### src/rtl/ifetch_unit.sv
// ifetch_unit: instruction fetch front-end.
// Issues word-aligned fetches at the current PC, buffers in-order responses
// tagged with their PC in a small FIFO, and hands them to decode over a
// valid/ready handshake. A redirect re-steers the PC, flushes the FIFO and
// discards every response still in flight.
// Optional build macro IFETCH_PERF_EN adds perf_fetch_cnt / perf_drop_cnt.
module ifetch_unit #(
  parameter int FIFO_DEPTH = 2,
  parameter int ADDR_W     = 32
) (
  input  logic              clk,
  input  logic              rst_n,
  input  logic [ADDR_W-1:0] pc,
  output logic [ADDR_W-1:0] pc_next,
  input  logic              redirect_valid,
  input  logic [ADDR_W-1:0] redirect_pc,
  output logic              imem_req_valid,
  input  logic              imem_req_ready,
  output logic [ADDR_W-1:0] imem_addr,
  input  logic              imem_rsp_valid,
  input  logic [31:0]       imem_rsp_data,
  output logic              if_valid,
  input  logic              if_ready,
  output logic [31:0]       if_instr,
  output logic [ADDR_W-1:0] if_pc
`ifdef IFETCH_PERF_EN
  ,
  output logic [31:0]       perf_fetch_cnt,
  output logic [31:0]       perf_drop_cnt
`endif
);

  localparam int PTR_W = $clog2(FIFO_DEPTH);
  localparam int CNT_W = PTR_W + 1;
  localparam logic [CNT_W:0] DEPTH_SUM = (CNT_W + 1)'(FIFO_DEPTH);
  localparam logic [ADDR_W-1:0] WORD_MASK = ~ADDR_W'(3);
  localparam logic [ADDR_W-1:0] WORD_STEP = ADDR_W'(4);

  // Instruction buffer storage
  logic [31:0]       instr_mem [FIFO_DEPTH];
  logic [ADDR_W-1:0] pc_mem    [FIFO_DEPTH];
  logic [PTR_W-1:0]  rd_ptr;
  logic [PTR_W-1:0]  wr_ptr;
  logic [CNT_W-1:0]  fifo_count;

  // Fetch bookkeeping
  logic [CNT_W-1:0]  outstanding;
  logic [CNT_W-1:0]  drop_cnt;
  logic [ADDR_W-1:0] rsp_pc;

  // Combinational control
  logic [CNT_W:0]    credit_sum;
  logic [ADDR_W-1:0] redirect_tgt;
  logic              req_fire;
  logic              rsp_live;
  logic              rsp_drop;
  logic              push;
  logic              pop;

  assign credit_sum   = {1'b0, fifo_count} + {1'b0, outstanding};
  assign redirect_tgt = redirect_pc & WORD_MASK;

  // Request issue and next-PC selection (redirect > accepted fetch > hold)
  always_comb begin
    imem_addr      = pc & WORD_MASK;
    imem_req_valid = rst_n && !redirect_valid && (credit_sum < DEPTH_SUM);
    req_fire       = imem_req_valid && imem_req_ready;
    if (redirect_valid) begin
      pc_next = redirect_tgt;
    end else if (req_fire) begin
      pc_next = pc + WORD_STEP;
    end else begin
      pc_next = pc;
    end
  end

  // Response classification and decode handshake
  always_comb begin
    rsp_live = imem_rsp_valid && (outstanding != '0);
    rsp_drop = rsp_live && (redirect_valid || (drop_cnt != '0));
    push     = rsp_live && !rsp_drop;
    if_valid = (fifo_count != '0) && !redirect_valid;
    pop      = if_valid && if_ready;
    if_instr = instr_mem[rd_ptr];
    if_pc    = pc_mem[rd_ptr];
  end

  // Buffer storage: write the tagged response at the tail
  always_ff @(posedge clk or negedge rst_n) begin
    if (!rst_n) begin
      for (int unsigned i = 0; i < FIFO_DEPTH; i++) begin
        instr_mem[i] <= '0;
        pc_mem[i]    <= '0;
      end
    end else if (push) begin
      instr_mem[wr_ptr] <= imem_rsp_data;
      pc_mem[wr_ptr]    <= rsp_pc;
    end
  end

  // Buffer pointers and occupancy; a redirect empties the buffer
  always_ff @(posedge clk or negedge rst_n) begin
    if (!rst_n) begin
      rd_ptr     <= '0;
      wr_ptr     <= '0;
      fifo_count <= '0;
    end else if (redirect_valid) begin
      rd_ptr     <= '0;
      wr_ptr     <= '0;
      fifo_count <= '0;
    end else begin
      if (push) wr_ptr <= wr_ptr + PTR_W'(1);
      if (pop)  rd_ptr <= rd_ptr + PTR_W'(1);
      fifo_count <= fifo_count + CNT_W'(push) - CNT_W'(pop);
    end
  end

  // In-flight tracking, drop accounting and response PC tag
  always_ff @(posedge clk or negedge rst_n) begin
    if (!rst_n) begin
      outstanding <= '0;
      drop_cnt    <= '0;
      rsp_pc      <= '0;
    end else begin
      outstanding <= outstanding + CNT_W'(req_fire) - CNT_W'(rsp_live);
      if (redirect_valid) begin
        // Everything still in flight, minus the response landing now, is stale.
        drop_cnt <= outstanding - CNT_W'(rsp_live);
        rsp_pc   <= redirect_tgt;
      end else begin
        if (rsp_drop) drop_cnt <= drop_cnt - CNT_W'(1);
        if (push)     rsp_pc   <= rsp_pc + WORD_STEP;
      end
    end
  end

`ifdef IFETCH_PERF_EN
  // Performance counters: decode transfers and discarded/flushed instructions
  always_ff @(posedge clk or negedge rst_n) begin
    if (!rst_n) begin
      perf_fetch_cnt <= '0;
      perf_drop_cnt  <= '0;
    end else begin
      if (pop) perf_fetch_cnt <= perf_fetch_cnt + 32'd1;
      perf_drop_cnt <= perf_drop_cnt + 32'(rsp_drop)
                     + (redirect_valid ? 32'(fifo_count) : '0);
    end
  end
`endif

endmodule
### config.mk
export PLATFORM = asap7
export DESIGN_NAME = ifetch_unit
export DESIGN_NICKNAME = d
export VERILOG_FILES = /design/src/rtl/ifetch_unit.sv
export SDC_FILE = /design/constraint.sdc
export NUM_CORES = 1
export LEC_CHECK = 0
export BUFFER_PORTS_ARGS = -buffer_cell BUFx2_ASAP7_75t_R
export CORE_MARGIN = 1.2
export CORE_UTILIZATION = 45
export CORNER = TC
export DETAILED_ROUTE_END_ITERATION = 10
export GPL_TIMING_DRIVEN = 0
export PLACE_DENSITY = 0.69
export SYNTH_ARGS = -nofsm -noshare
export SYNTH_HDL_FRONTEND = slang
export SYNTH_SLANG_ARGS = --single-unit
### constraint.sdc
# times in ps, capacitances in fF
create_clock -name clk -period 510 [get_ports clk]
set_input_delay 76.5 -clock clk [delete_from_list [all_inputs] [get_ports clk]]
set_output_delay 76.5 -clock clk [all_outputs]
set_load 1 [all_outputs]
==> reports/qor.yml, run 1 <==
m4RoutedLength_um: 551
ys_ff_latch: 162
detailedPlace.worstSlack_ps: 53.6
num-fill-cells: 1728
worst_r2r_setup_slack_ps: 169
cts-hold-fix-buffers: 0
globalRoute.totalOverflow: 0
cp.arrival_ps: 411
cts.repair_timing.setup_buffer_count: 0
initial_utilization_pct: 46.0
tightest_slew_ps: 110
tns_ps: 0
clock-root-buffer: "BUFx4_ASAP7_75t_R"
layout_setup_ws_ps: 22.4
core.rowCount: 65
top_level_ports: 232
place_congestion: 0.583
final_min_period_over_clock_period_pct: 95.6
type_of_the_worst_setup_path: "reg2out"
outcome: "complete, no violations"
synth_largest_area_cell: "DFFASRHQNx1_ASAP7_75t_R"
clock_tree.htree_level_count: 4
worstSkewPairLatency_ps: 87
route.layer.m2.wl_um: 1280
number_of_maximum_capacitance_violations: 0
fp.dieW_um: 20.3
startpoint_of_the_worst_setup_timing_path: "fifo_count[0]"
achievable-frequency_ghz: 2.05
drt_pass1_iterations: 4
worstRegToRegCells: 7
seq_total_area_yosys_pct: 42.7
area_delta_synth_final_pct: 23.2
end_kind: "output pin"
clock_sinks: 162
synthesis.instances: 1058
rsz0062_at_grt: "no"
vdd_drop_max_mv: 2.74
detailedRoute.firstIterationViolations: 245
p_per_area_nw_per_um2: 7620
totalWireLength_um: 3620
worst_setup_path_endpoint: "pc_next[16]"
cp_data_required_time_ps: 434
clkTransAtPathRegs_ps: 19
p_leak_uw: 0.128
crit_fanout: 10
skew_ps: 6.31
grt_start_max_net_pins: 71
worst_r2r_startpoint: "outstanding[0]"
yosysUniqueCellTypes: 32
setup_viol: 0
clock_tree_from_tritoncts: "done"
portBuffers: 224
yosysTopAreaCellShare_pct: 42.7
final_net_count: 1570
ys_top_cells_by_area: "DFFASRHQNx1_ASAP7_75t_R 43%, OA21x2_ASAP7_75t_R 7.9%, NAND2x1_ASAP7_75t_R 7.1%"
placed_wire_length_estimate_um: 2820
num_antenna_cells: 0
period_minus_slack_ps: 488
slew_headroom_pct: 65.6
cp-start-kind: "flip-flop"
pins_over_their_slew_limit: 0
synth.yosys.warnings: 1
via_count_normalized_by_instance_count: 7.06
grt_pass1_wl_um: 5600
cts-root-to-sink-buffers: 2
drt_drc_violations_left: 0
floorplan.die_area_um2: 411
route.vias.total: 11400
number_of_global_route_vias_before_repair: 10400
detail-route-antenna-nets: 0
placeableCoreArea_um2: 313
min-delay-path-class: "in2async"
m3RoutedLength_um: 1700
worst_r2r_endpoint: "rsp_pc[18]"
total_cts_buffers: 17
syn-mean-instance-area_um2: 0.136
avgRoutedWirePerCell_um: 2.25
cts-resized-gates: 0
die_height_um: 20.3
syn-cell-area_um2: 144
grt_usage_pct: 10.6
ratio_of_cells_with_drive_above_1_in_the_final_layout_pct: 38.5
finalHoldViolCount: 0
[registers in the layout, summed over array words and instances, names as in the netlist]
name / count
rd_ptr: 1
fifo_count: 2
pc_mem: 60
rsp_pc: 30
instr_mem: 64
wr_ptr: 1
outstanding: 2
drop_cnt: 2
[synthesized netlist by cell type, drive strengths merged]
| cell type | number |
|---|---|
| NAND2 | 116 |
| TIEHI | 1 |
| OR3 | 22 |
| AND5 | 7 |
| AO221 | 2 |
| AO31 | 1 |
| AND2 | 26 |
| AO22 | 4 |
| OA211 | 5 |
| OR2 | 15 |
| XOR2 | 14 |
| AO32 | 4 |
| NOR2 | 41 |
| OA21 | 112 |
| AND3 | 85 |
| OA31 | 5 |
| NOR3 | 2 |
| DFFASRHQN | 162 |
| TIELO | 1 |
| OR4 | 18 |
| AOI21 | 29 |
| BUF | 109 |
| OAI21 | 33 |
| AND4 | 28 |
| OR5 | 11 |
| AO21 | 94 |
| INV | 85 |
| XNOR2 | 26 |
[how the worst min path moves through the flow]
stage | to | cells after the start
4_1_cts | rsp_pc[3] | 2
3_3_place_gp | pc_mem[46] | 1
6_report | instr_mem[8] | 2
2_1_floorplan | drop_cnt[0] | 0
3_5_place_dp | pc_mem[62] | 1
5_1_grt | instr_mem[40] | 2
[critical path, cell delays in order, from the launching register on]
cell,delay [ps]
DFFASRHQNx1_ASAP7_75t_R,55
BUFx2_ASAP7_75t_R,31
OR2x2_ASAP7_75t_R,26
AND5x1_ASAP7_75t_R,58
BUFx2_ASAP7_75t_R,46
AND3x1_ASAP7_75t_R,34
XNOR2x2_ASAP7_75t_R,36
OAI21x1_ASAP7_75t_R,11
BUFx2_ASAP7_75t_R,23
[cell families after synthesis]
logic type,count (synthesis),synth area share (%)
xor+xnor,40,4.50
buf+inv,194,8.25
compound gates,289,20.9
flops,162,42.7
other cells,2,0.0608
simple gates,371,23.6
[final cells by class]
cell class | instances | area [um2] | area share, %
sequential | 162 | 61.4 | 34.6
clock inverter | 11 | 0.991 | 0.559
inverter | 85 | 3.73 | 2.11
clock buffer | 21 | 3.76 | 2.12
tap | 130 | 3.79 | 2.14
timing repair buffer | 227 | 17.7 | 9.98
tie | 166 | 7.26 | 4.10
multi-input combinational | 700 | 70.5 | 39.8
buffer | 109 | 8.14 | 4.59
[stage by stage]
| stage | power [uW] | utilization, % | std cells | area (um2) | hold slack [ps] |
|---|---|---|---|---|---|
| 2_1_floorplan | 885 | - | 1222 | 151 | 55.3 |
| 3_3_place_gp | 1040 | 54.7 | 1576 | 171 | 58.5 |
| 3_5_place_dp | 1050 | 55.2 | 1579 | 173 | 59.0 |
| 4_1_cts | 1360 | 56.7 | 1611 | 177 | 7.87 |
| 5_1_grt | 1400 | 56.7 | 1611 | 177 | 3.06 |
| 6_report | 1350 | 56.7 | 1611 | 177 | 6.20 |
[report_power, final]
part,leakage (uW),internal (uW),switching (uW),total (uW)
Combinational,0.0946,289,209,498
Sequential,0.0269,460,83.7,543
Clock,0.00665,160,150,310
Total,0.128,909,443,1350
[per-layer routing]
layer	part of all wire, %	vias to the layer above	GRT usage (%)
M3	47	868	20.7
M1	-	4207	-
M6	0	0	0
M5	2.3	0	2.08
M7	0	-	0
M2	35	6202	24.2
M4	15	92	5.28
[placed cells by master, fill, tap and decap left out, types with 2 or more instances in the layout]
cell	instances
DFFASRHQNx1_ASAP7_75t_R	162
BUFx2_ASAP7_75t_R	322
OR4x1_ASAP7_75t_R	18
NOR2x1_ASAP7_75t_R	41
OA21x2_ASAP7_75t_R	112
BUFx3_ASAP7_75t_R	13
XOR2x2_ASAP7_75t_R	14
XNOR2x2_ASAP7_75t_R	22
NAND2x1_ASAP7_75t_R	116
AND3x1_ASAP7_75t_R	85
AO32x1_ASAP7_75t_R	4
BUFx10_ASAP7_75t_R	16
OA211x2_ASAP7_75t_R	5
OAI21x1_ASAP7_75t_R	33
AO22x1_ASAP7_75t_R	4
XNOR2x1_ASAP7_75t_R	4
AO21x1_ASAP7_75t_R	94
TIELOx1_ASAP7_75t_R	4
OR2x2_ASAP7_75t_R	15
INVx6_ASAP7_75t_R	2
AND5x1_ASAP7_75t_R	6
OR5x1_ASAP7_75t_R	11
BUFx24_ASAP7_75t_R	3
AND2x2_ASAP7_75t_R	26
AO221x1_ASAP7_75t_R	2
TIEHIx1_ASAP7_75t_R	162
NOR3x1_ASAP7_75t_R	2
INVx5_ASAP7_75t_R	3
OR3x1_ASAP7_75t_R	22
INVx1_ASAP7_75t_R	84
AOI21x1_ASAP7_75t_R	29
OA31x2_ASAP7_75t_R	5
INVx3_ASAP7_75t_R	5
AND4x1_ASAP7_75t_R	28
Power figures use the tool's default switching activity.
==> run 2: changes to the inputs <==
--- a/config.mk
+++ b/config.mk
@@ -6,12 +6,11 @@
 export NUM_CORES = 1
 export LEC_CHECK = 0
 export BUFFER_PORTS_ARGS = -buffer_cell BUFx2_ASAP7_75t_R
-export CORE_MARGIN = 1.2
-export CORE_UTILIZATION = 45
+export CORE_UTILIZATION = 55
 export CORNER = TC
 export DETAILED_ROUTE_END_ITERATION = 10
 export GPL_TIMING_DRIVEN = 0
-export PLACE_DENSITY = 0.69
+export PLACE_DENSITY = 0.81
 export SYNTH_ARGS = -nofsm -noshare
 export SYNTH_HDL_FRONTEND = slang
 export SYNTH_SLANG_ARGS = --single-unit
==> constraint.sdc (replaced) <==
# times in ps, capacitances in fF
create_clock -name clk -period 450 [get_ports clk]
set_input_delay 67.5 -clock clk [delete_from_list [all_inputs] [get_ports clk]]
set_output_delay 67.5 -clock clk [all_outputs]
set_load 1 [all_outputs]
==> reports/qor.yml, run 2 (synthesis results as in run 1) <==
crit_fanout: 7
p_sw_share_pct: 33.3
dpl_cell_area_um2: 172
critical_path.cell_chain: "BUFx3 -> AND2x4 -> AND5x2 -> BUFx6f -> AND4x1 -> XOR2x2 -> OA21x2 -> BUFx2"
grtUsagem3_pct: 26.4
totalWireLength_um: 3540
combinationalPowerShare_pct: 36.7
final_min_period_over_clock_period_pct: 98.1
tightest_slew_ps: 107
cts-root-to-sink-buffers: 2
fin_util_pct: 70.8
tns_ps: 0
worstSkewPairLatency_ps: 88
grt_most_used_layer: "M2"
cp.arrival_ps: 374
outcome: "complete, no violations"
vdd_drop_max_mv: 4.82
layout.cells.most_common: "BUFx2_ASAP7_75t_R"
p_per_area_nw_per_um2: 8570
globalRoute.totalOverflow: 0
fin_area_um2: 182
initial_utilization_pct: 55.9
final_net_count: 1613
grt_util_m2_pct: 27.9
slew_headroom_pct: 66.6
critical_path.top_delay_family: "simple AND/OR/NAND/NOR gates"
via_count_normalized_by_instance_count: 7.10
core.rowCount: 59
p_leak_uw: 0.134
top_level_ports: 232
type_of_the_worst_setup_path: "reg2out"
finalHoldViolCount: 0
number_of_global_route_vias_before_repair: 10600
avgRoutedWirePerCell_um: 2.15
grt_start_max_net_pins: 70
clock_sinks: 162
period_minus_slack_ps: 442
largest_register: "instr_mem"
pins_over_their_slew_limit: 0
clock_tree_from_tritoncts: "done"
drt_drc_violations_left: 0
portBuffers: 224
detailedRoute.firstIterationViolations: 277
floorplan.die_area_um2: 330
die_height_um: 18.2
m4RoutedLength_um: 604
grt_pass1_wl_um: 5370
ratio_of_cells_with_drive_above_1_in_the_final_layout_pct: 40.4
clkTransAtPathRegs_ps: 18
cp-start-kind: "flip-flop"
m3RoutedLength_um: 1760
switching_power_uw: 520
route.vias.total: 11700
placed_wire_length_estimate_um: 2680
num-fill-cells: 1414
reg.largest.list: "instr_mem x64, pc_mem x60, rsp_pc x30"
fin_worst_hold_slack_ps: 3.60
seq_power_share_pct: 39.5
placeableCoreArea_um2: 257
layout.cells.most_common_list: "343 x BUFx2_ASAP7_75t_R, 162 x DFFASRHQNx1_ASAP7_75t_R, 162 x TIEHIx1_ASAP7_75t_R, 116 x NAND2x1_ASAP7_75t_R, 112 x OA21x2_ASAP7_75t_R"
cp_data_required_time_ps: 383
setup_viol: 0
total_cts_buffers: 17
clock-root-buffer: "BUFx4_ASAP7_75t_R"
critical_path_buf_inv_count: 3
gr_layer_usage_m4_pct: 6.15
worst_path_max_delay_cell: "DFFASRHQNx1_ASAP7_75t_R"
area_delta_synth_final_pct: 26.5
drt_pass1_iterations: 4
clock_tree.htree_level_count: 4
place_congestion: 0.600
rsz0062_at_grt: "yes"
num_antenna_cells: 0
worst_r2r_setup_slack_ps: 99
achievable-frequency_ghz: 2.26
delay_of_the_slowest_cell_on_the_worst_path_ps: 55
fp.dieW_um: 18.2
number_of_flip_flops_under_the_largest_register_name: 64
skew_ps: 7.67
power_frac_clock_pct: 23.8
detail-route-antenna-nets: 0
end_kind: "output pin"
cellInternalPower_uw: 1040
number_of_maximum_capacitance_violations: 0
min-delay-path-class: "in2reg"
grt_usage_pct: 12.8
route.layer.m2.wl_um: 1100
run 2: cell types whose count changed in the layout (fill, tap and decap cells not counted), moves of 2 or more:
cell	previous run	this run
BUFx2_ASAP7_75t_R	322	343
INVx3_ASAP7_75t_R	5	1
INVx6_ASAP7_75t_R	2	4
CKINVDCx5p33_ASAP7_75t_R	0	4
INVx5_ASAP7_75t_R	3	1
BUFx6f_ASAP7_75t_R	0	4
BUFx3_ASAP7_75t_R	13	29
run 2: layout make-up:
class	count	area [um2]	area share, %
clock buffers	19	3.65	2.00
plain buffers	109	8.30	4.56
inverters	85	3.73	2.05
clock inverters	13	2.25	1.23
repair buffers	270	21.2	11.6
flip-flops and latches	162	61.4	33.7
multi-input cells	700	70.8	38.9
well taps	118	3.44	1.89
tie cells	166	7.26	3.99
run 2: path summary, 6_finish.rpt:
kind | startpoint | to | depth (start not counted)
max | outstanding[1] | pc_next[25] | 8
min | imem_rsp_data[2] | instr_mem[34] | 2
max reg2reg | outstanding[1] | instr_mem[22] | 9
min reg2reg | pc_mem[61] | pc_mem[61] | 1
max in group asynchronous | rst_n | instr_mem[18] | 4
min in group asynchronous | rst_n | pc_mem[40] | 3
run 2: routing by layer:
layer	vias to the layer above	part of all wire, %
M4	107	17
M3	1023	50
M1	4293	-
M6	0	0
M7	-	0
M5	0	2.2
M2	6231	31
run 2: power groups by stage:
| stage | clock, uW | combinational [uW] | sequential [uW] |
|---|---|---|---|
| after floorplan | 0 | 389 | 614 |
| after global placement | 0 | 554 | 624 |
| after detailed placement | 0 | 565 | 625 |
| after CTS | 372 | 569 | 616 |
| after global routing | 384 | 603 | 623 |
| final | 371 | 573 | 616 |
run 2: timing repair:
action,in CTS,in global routing
endpoints found under the hold margin,4,28
setup buffers,1,11
pin swaps,0,3
setup endpoints to repair,21,18
gates resized for setup,7,9
hold buffers,3,27
gates cloned,0,1
run 2: metrics by stage:
stage	setup WS [ps]	total power [uW]	std cells
6_report	8.45	1560	1642
5_1_grt	-0.233	1610	1642
4_1_cts	1.28	1560	1603
3_5_place_dp	12.3	1190	1567
3_3_place_gp	-276	1180	1564
2_1_floorplan	103	1000	1222
==> run 3: changes to the inputs <==
--- a/config.mk
+++ b/config.mk
@@ -8,8 +8,8 @@
 export BUFFER_PORTS_ARGS = -buffer_cell BUFx2_ASAP7_75t_R
 export CORE_UTILIZATION = 55
 export CORNER = TC
+export CTS_BUF_LIST = BUFx4_ASAP7_75t_R
 export DETAILED_ROUTE_END_ITERATION = 10
-export GPL_TIMING_DRIVEN = 0
 export PLACE_DENSITY = 0.81
 export SYNTH_ARGS = -nofsm -noshare
 export SYNTH_HDL_FRONTEND = slang
==> reports/qor.yml, run 3 (synthesis results as in run 1) <==
outcome: "complete, no violations"
delay_of_the_slowest_cell_on_the_worst_path_ps: 66
tns_ps: 0
grt_pass1_wl_um: 4860
fin_util_pct: 65.9
avgRoutedWirePerCell_um: 2.03
clkTransAtPathRegs_ps: 31
die_height_um: 18.2
portBuffers: 225
clock_tree.htree_level_count: 4
cp.arrival_ps: 365
grt_usage_pct: 11.3
floorplan.die_area_um2: 330
worst_r2r_setup_slack_ps: 90
reg.largest.list: "instr_mem x64, pc_mem x60, rsp_pc x30"
cp-start-kind: "flip-flop"
clock_tree_from_tritoncts: "done"
type_of_the_worst_setup_path: "reg2out"
num_antenna_cells: 0
worst_path_max_delay_cell: "DFFASRHQNx1_ASAP7_75t_R"
core.rowCount: 59
detailedRoute.firstIterationViolations: 228
critical_path.cell_chain: "AND2x2 -> AND5x1 -> BUFx6f -> AND5x1 -> XOR2x2 -> OA21x2 -> BUFx2"
layout.cells.most_common: "BUFx2_ASAP7_75t_R"
cts-root-to-sink-buffers: 2
detail-route-antenna-nets: 0
totalWireLength_um: 3080
critical_path.top_delay_family: "simple AND/OR/NAND/NOR gates"
pins_over_their_slew_limit: 0
p_per_area_nw_per_um2: 8350
end_kind: "output pin"
worstSkewPairLatency_ps: 77
tightest_slew_ps: 230
final_net_count: 1487
placeableCoreArea_um2: 257
worstHoldPathCells: 2
finalHoldViolCount: 0
initial_utilization_pct: 55.9
worst_r2r_startpoint: "outstanding[1]"
route.vias.total: 10800
drt_drc_violations_left: 0
layout.cells.most_common_list: "225 x BUFx2_ASAP7_75t_R, 162 x DFFASRHQNx1_ASAP7_75t_R, 162 x TIEHIx1_ASAP7_75t_R, 116 x NAND2x1_ASAP7_75t_R, 112 x OA21x2_ASAP7_75t_R"
achievable-frequency_ghz: 2.31
area_delta_synth_final_pct: 17.8
rsz0062_at_grt: "no"
cp_data_required_time_ps: 383
placed_wire_length_estimate_um: 2270
fp.dieW_um: 18.2
skew_ps: 6.74
clock_sinks: 162
setup_viol: 0
whs_endpoint: "instr_mem[45]"
final_min_period_over_clock_period_pct: 96.1
worst_r2r_endpoint: "rsp_pc[13]"
globalRoute.totalOverflow: 0
grt_start_max_net_pins: 102
drt_pass1_iterations: 5
place_congestion: 0.581
total_cts_buffers: 17
min-delay-path-class: "in2reg"
slew_headroom_pct: 28.2
crit_fanout: 24
period_minus_slack_ps: 433
worst_hold_startpoint: "imem_rsp_data[13]"
area_of_the_multi_input_gates_um2: 70.5
via_count_normalized_by_instance_count: 7.14
worstRegToRegCells: 7
worst_path_most_repeated_cell: "AND5x1_ASAP7_75t_R"
number_of_maximum_capacitance_violations: 0
num-fill-cells: 1439
final-seq-area_um2: 61.4
number_of_flip_flops_under_the_largest_register_name: 64
vdd_drop_max_mv: 3.87
top_level_ports: 232
largest_register: "instr_mem"
p_leak_uw: 0.118
critical_path_buf_inv_count: 2
number_of_global_route_vias_before_repair: 9863
ratio_of_cells_with_drive_above_1_in_the_final_layout_pct: 34.8
clock-root-buffer: "BUFx4_ASAP7_75t_R"
## run 3: changes by cell type in the layout (fill, tap and decap cells not counted), moves of 2 or more
cell                      delta
BUFx2_ASAP7_75t_R          -118
BUFx4_ASAP7_75t_R           +18
BUFx10_ASAP7_75t_R          -16
BUFx3_ASAP7_75t_R           -12
BUFx6f_ASAP7_75t_R           +5
BUFx24_ASAP7_75t_R           -3
INVx2_ASAP7_75t_R            +3
CKINVDCx5p33_ASAP7_75t_R     -2
## run 3: report_power, final
part	leakage [uW]	switching, uW	internal, uW
clock network	0.00374	165	88.6
logic	0.0873	228	318
registers	0.0269	97.7	518
## run 3: layout make-up
type / count / area share (%)
Tap cell: 118 / 2.03
Clock inverter: 14 / 1.02
Timing Repair Buffer: 253 / 11.5
Clock buffer: 18 / 1.08
Tie cell: 166 / 4.28
Inverter: 85 / 2.20
Multi-Input combinational cell: 700 / 41.6
Sequential cell: 162 / 36.2
## run 3: worst max-delay path by stage
stage	start	to	slack, ps	cells after the start
finish	outstanding[1]	pc_next[14]	17	7
global route	outstanding[1]	pc_next[14]	5	7
CTS	outstanding[1]	pc_next[14]	5	7
detailed placement	rst_n	pc_next[14]	52	8
global placement	rst_n	pc_next[14]	52	8
floorplan	redirect_valid	pc_next[13]	103	7
## run 3: layer usage
layer / wire (um) / global-route usage [%]
M2: 1030 / 26.3
M3: 1460 / 22.1
M4: 515 / 5.43
M5: 71 / 2.16
M6: 0 / 0
M7: 0 / 0
## run 3: what timing repair did
item                       4_1_cts  5_1_grt
setup endpoints to repair       23        6
hold buffers                     2        0
hold endpoints to repair         5        0
setup buffers                    4        0
gates resized for setup          0        3
## run 3: stage by stage
stage	area, um2	total power (uW)	setup slack [ps]	cells	hold slack [ps]
2_1_floorplan	151	1000	103	1222	46.3
3_3_place_gp	165	1170	51.6	1478	58.7
3_5_place_dp	165	1170	52.3	1478	59.1
4_1_cts	169	1420	5.19	1516	5.02
5_1_grt	169	1470	4.60	1516	0.528
6_report	169	1420	17.4	1516	6.80
## run 3: worst register-to-register path, stage by stage (launching register included)
cell                     delay (ps)
DFFASRHQNx1_ASAP7_75t_R          68
BUFx3_ASAP7_75t_R                31
AND2x2_ASAP7_75t_R               23
OR5x1_ASAP7_75t_R                85
BUFx6f_ASAP7_75t_R               46
OR4x1_ASAP7_75t_R                43
XNOR2x2_ASAP7_75t_R              30
OAI21x1_ASAP7_75t_R              12
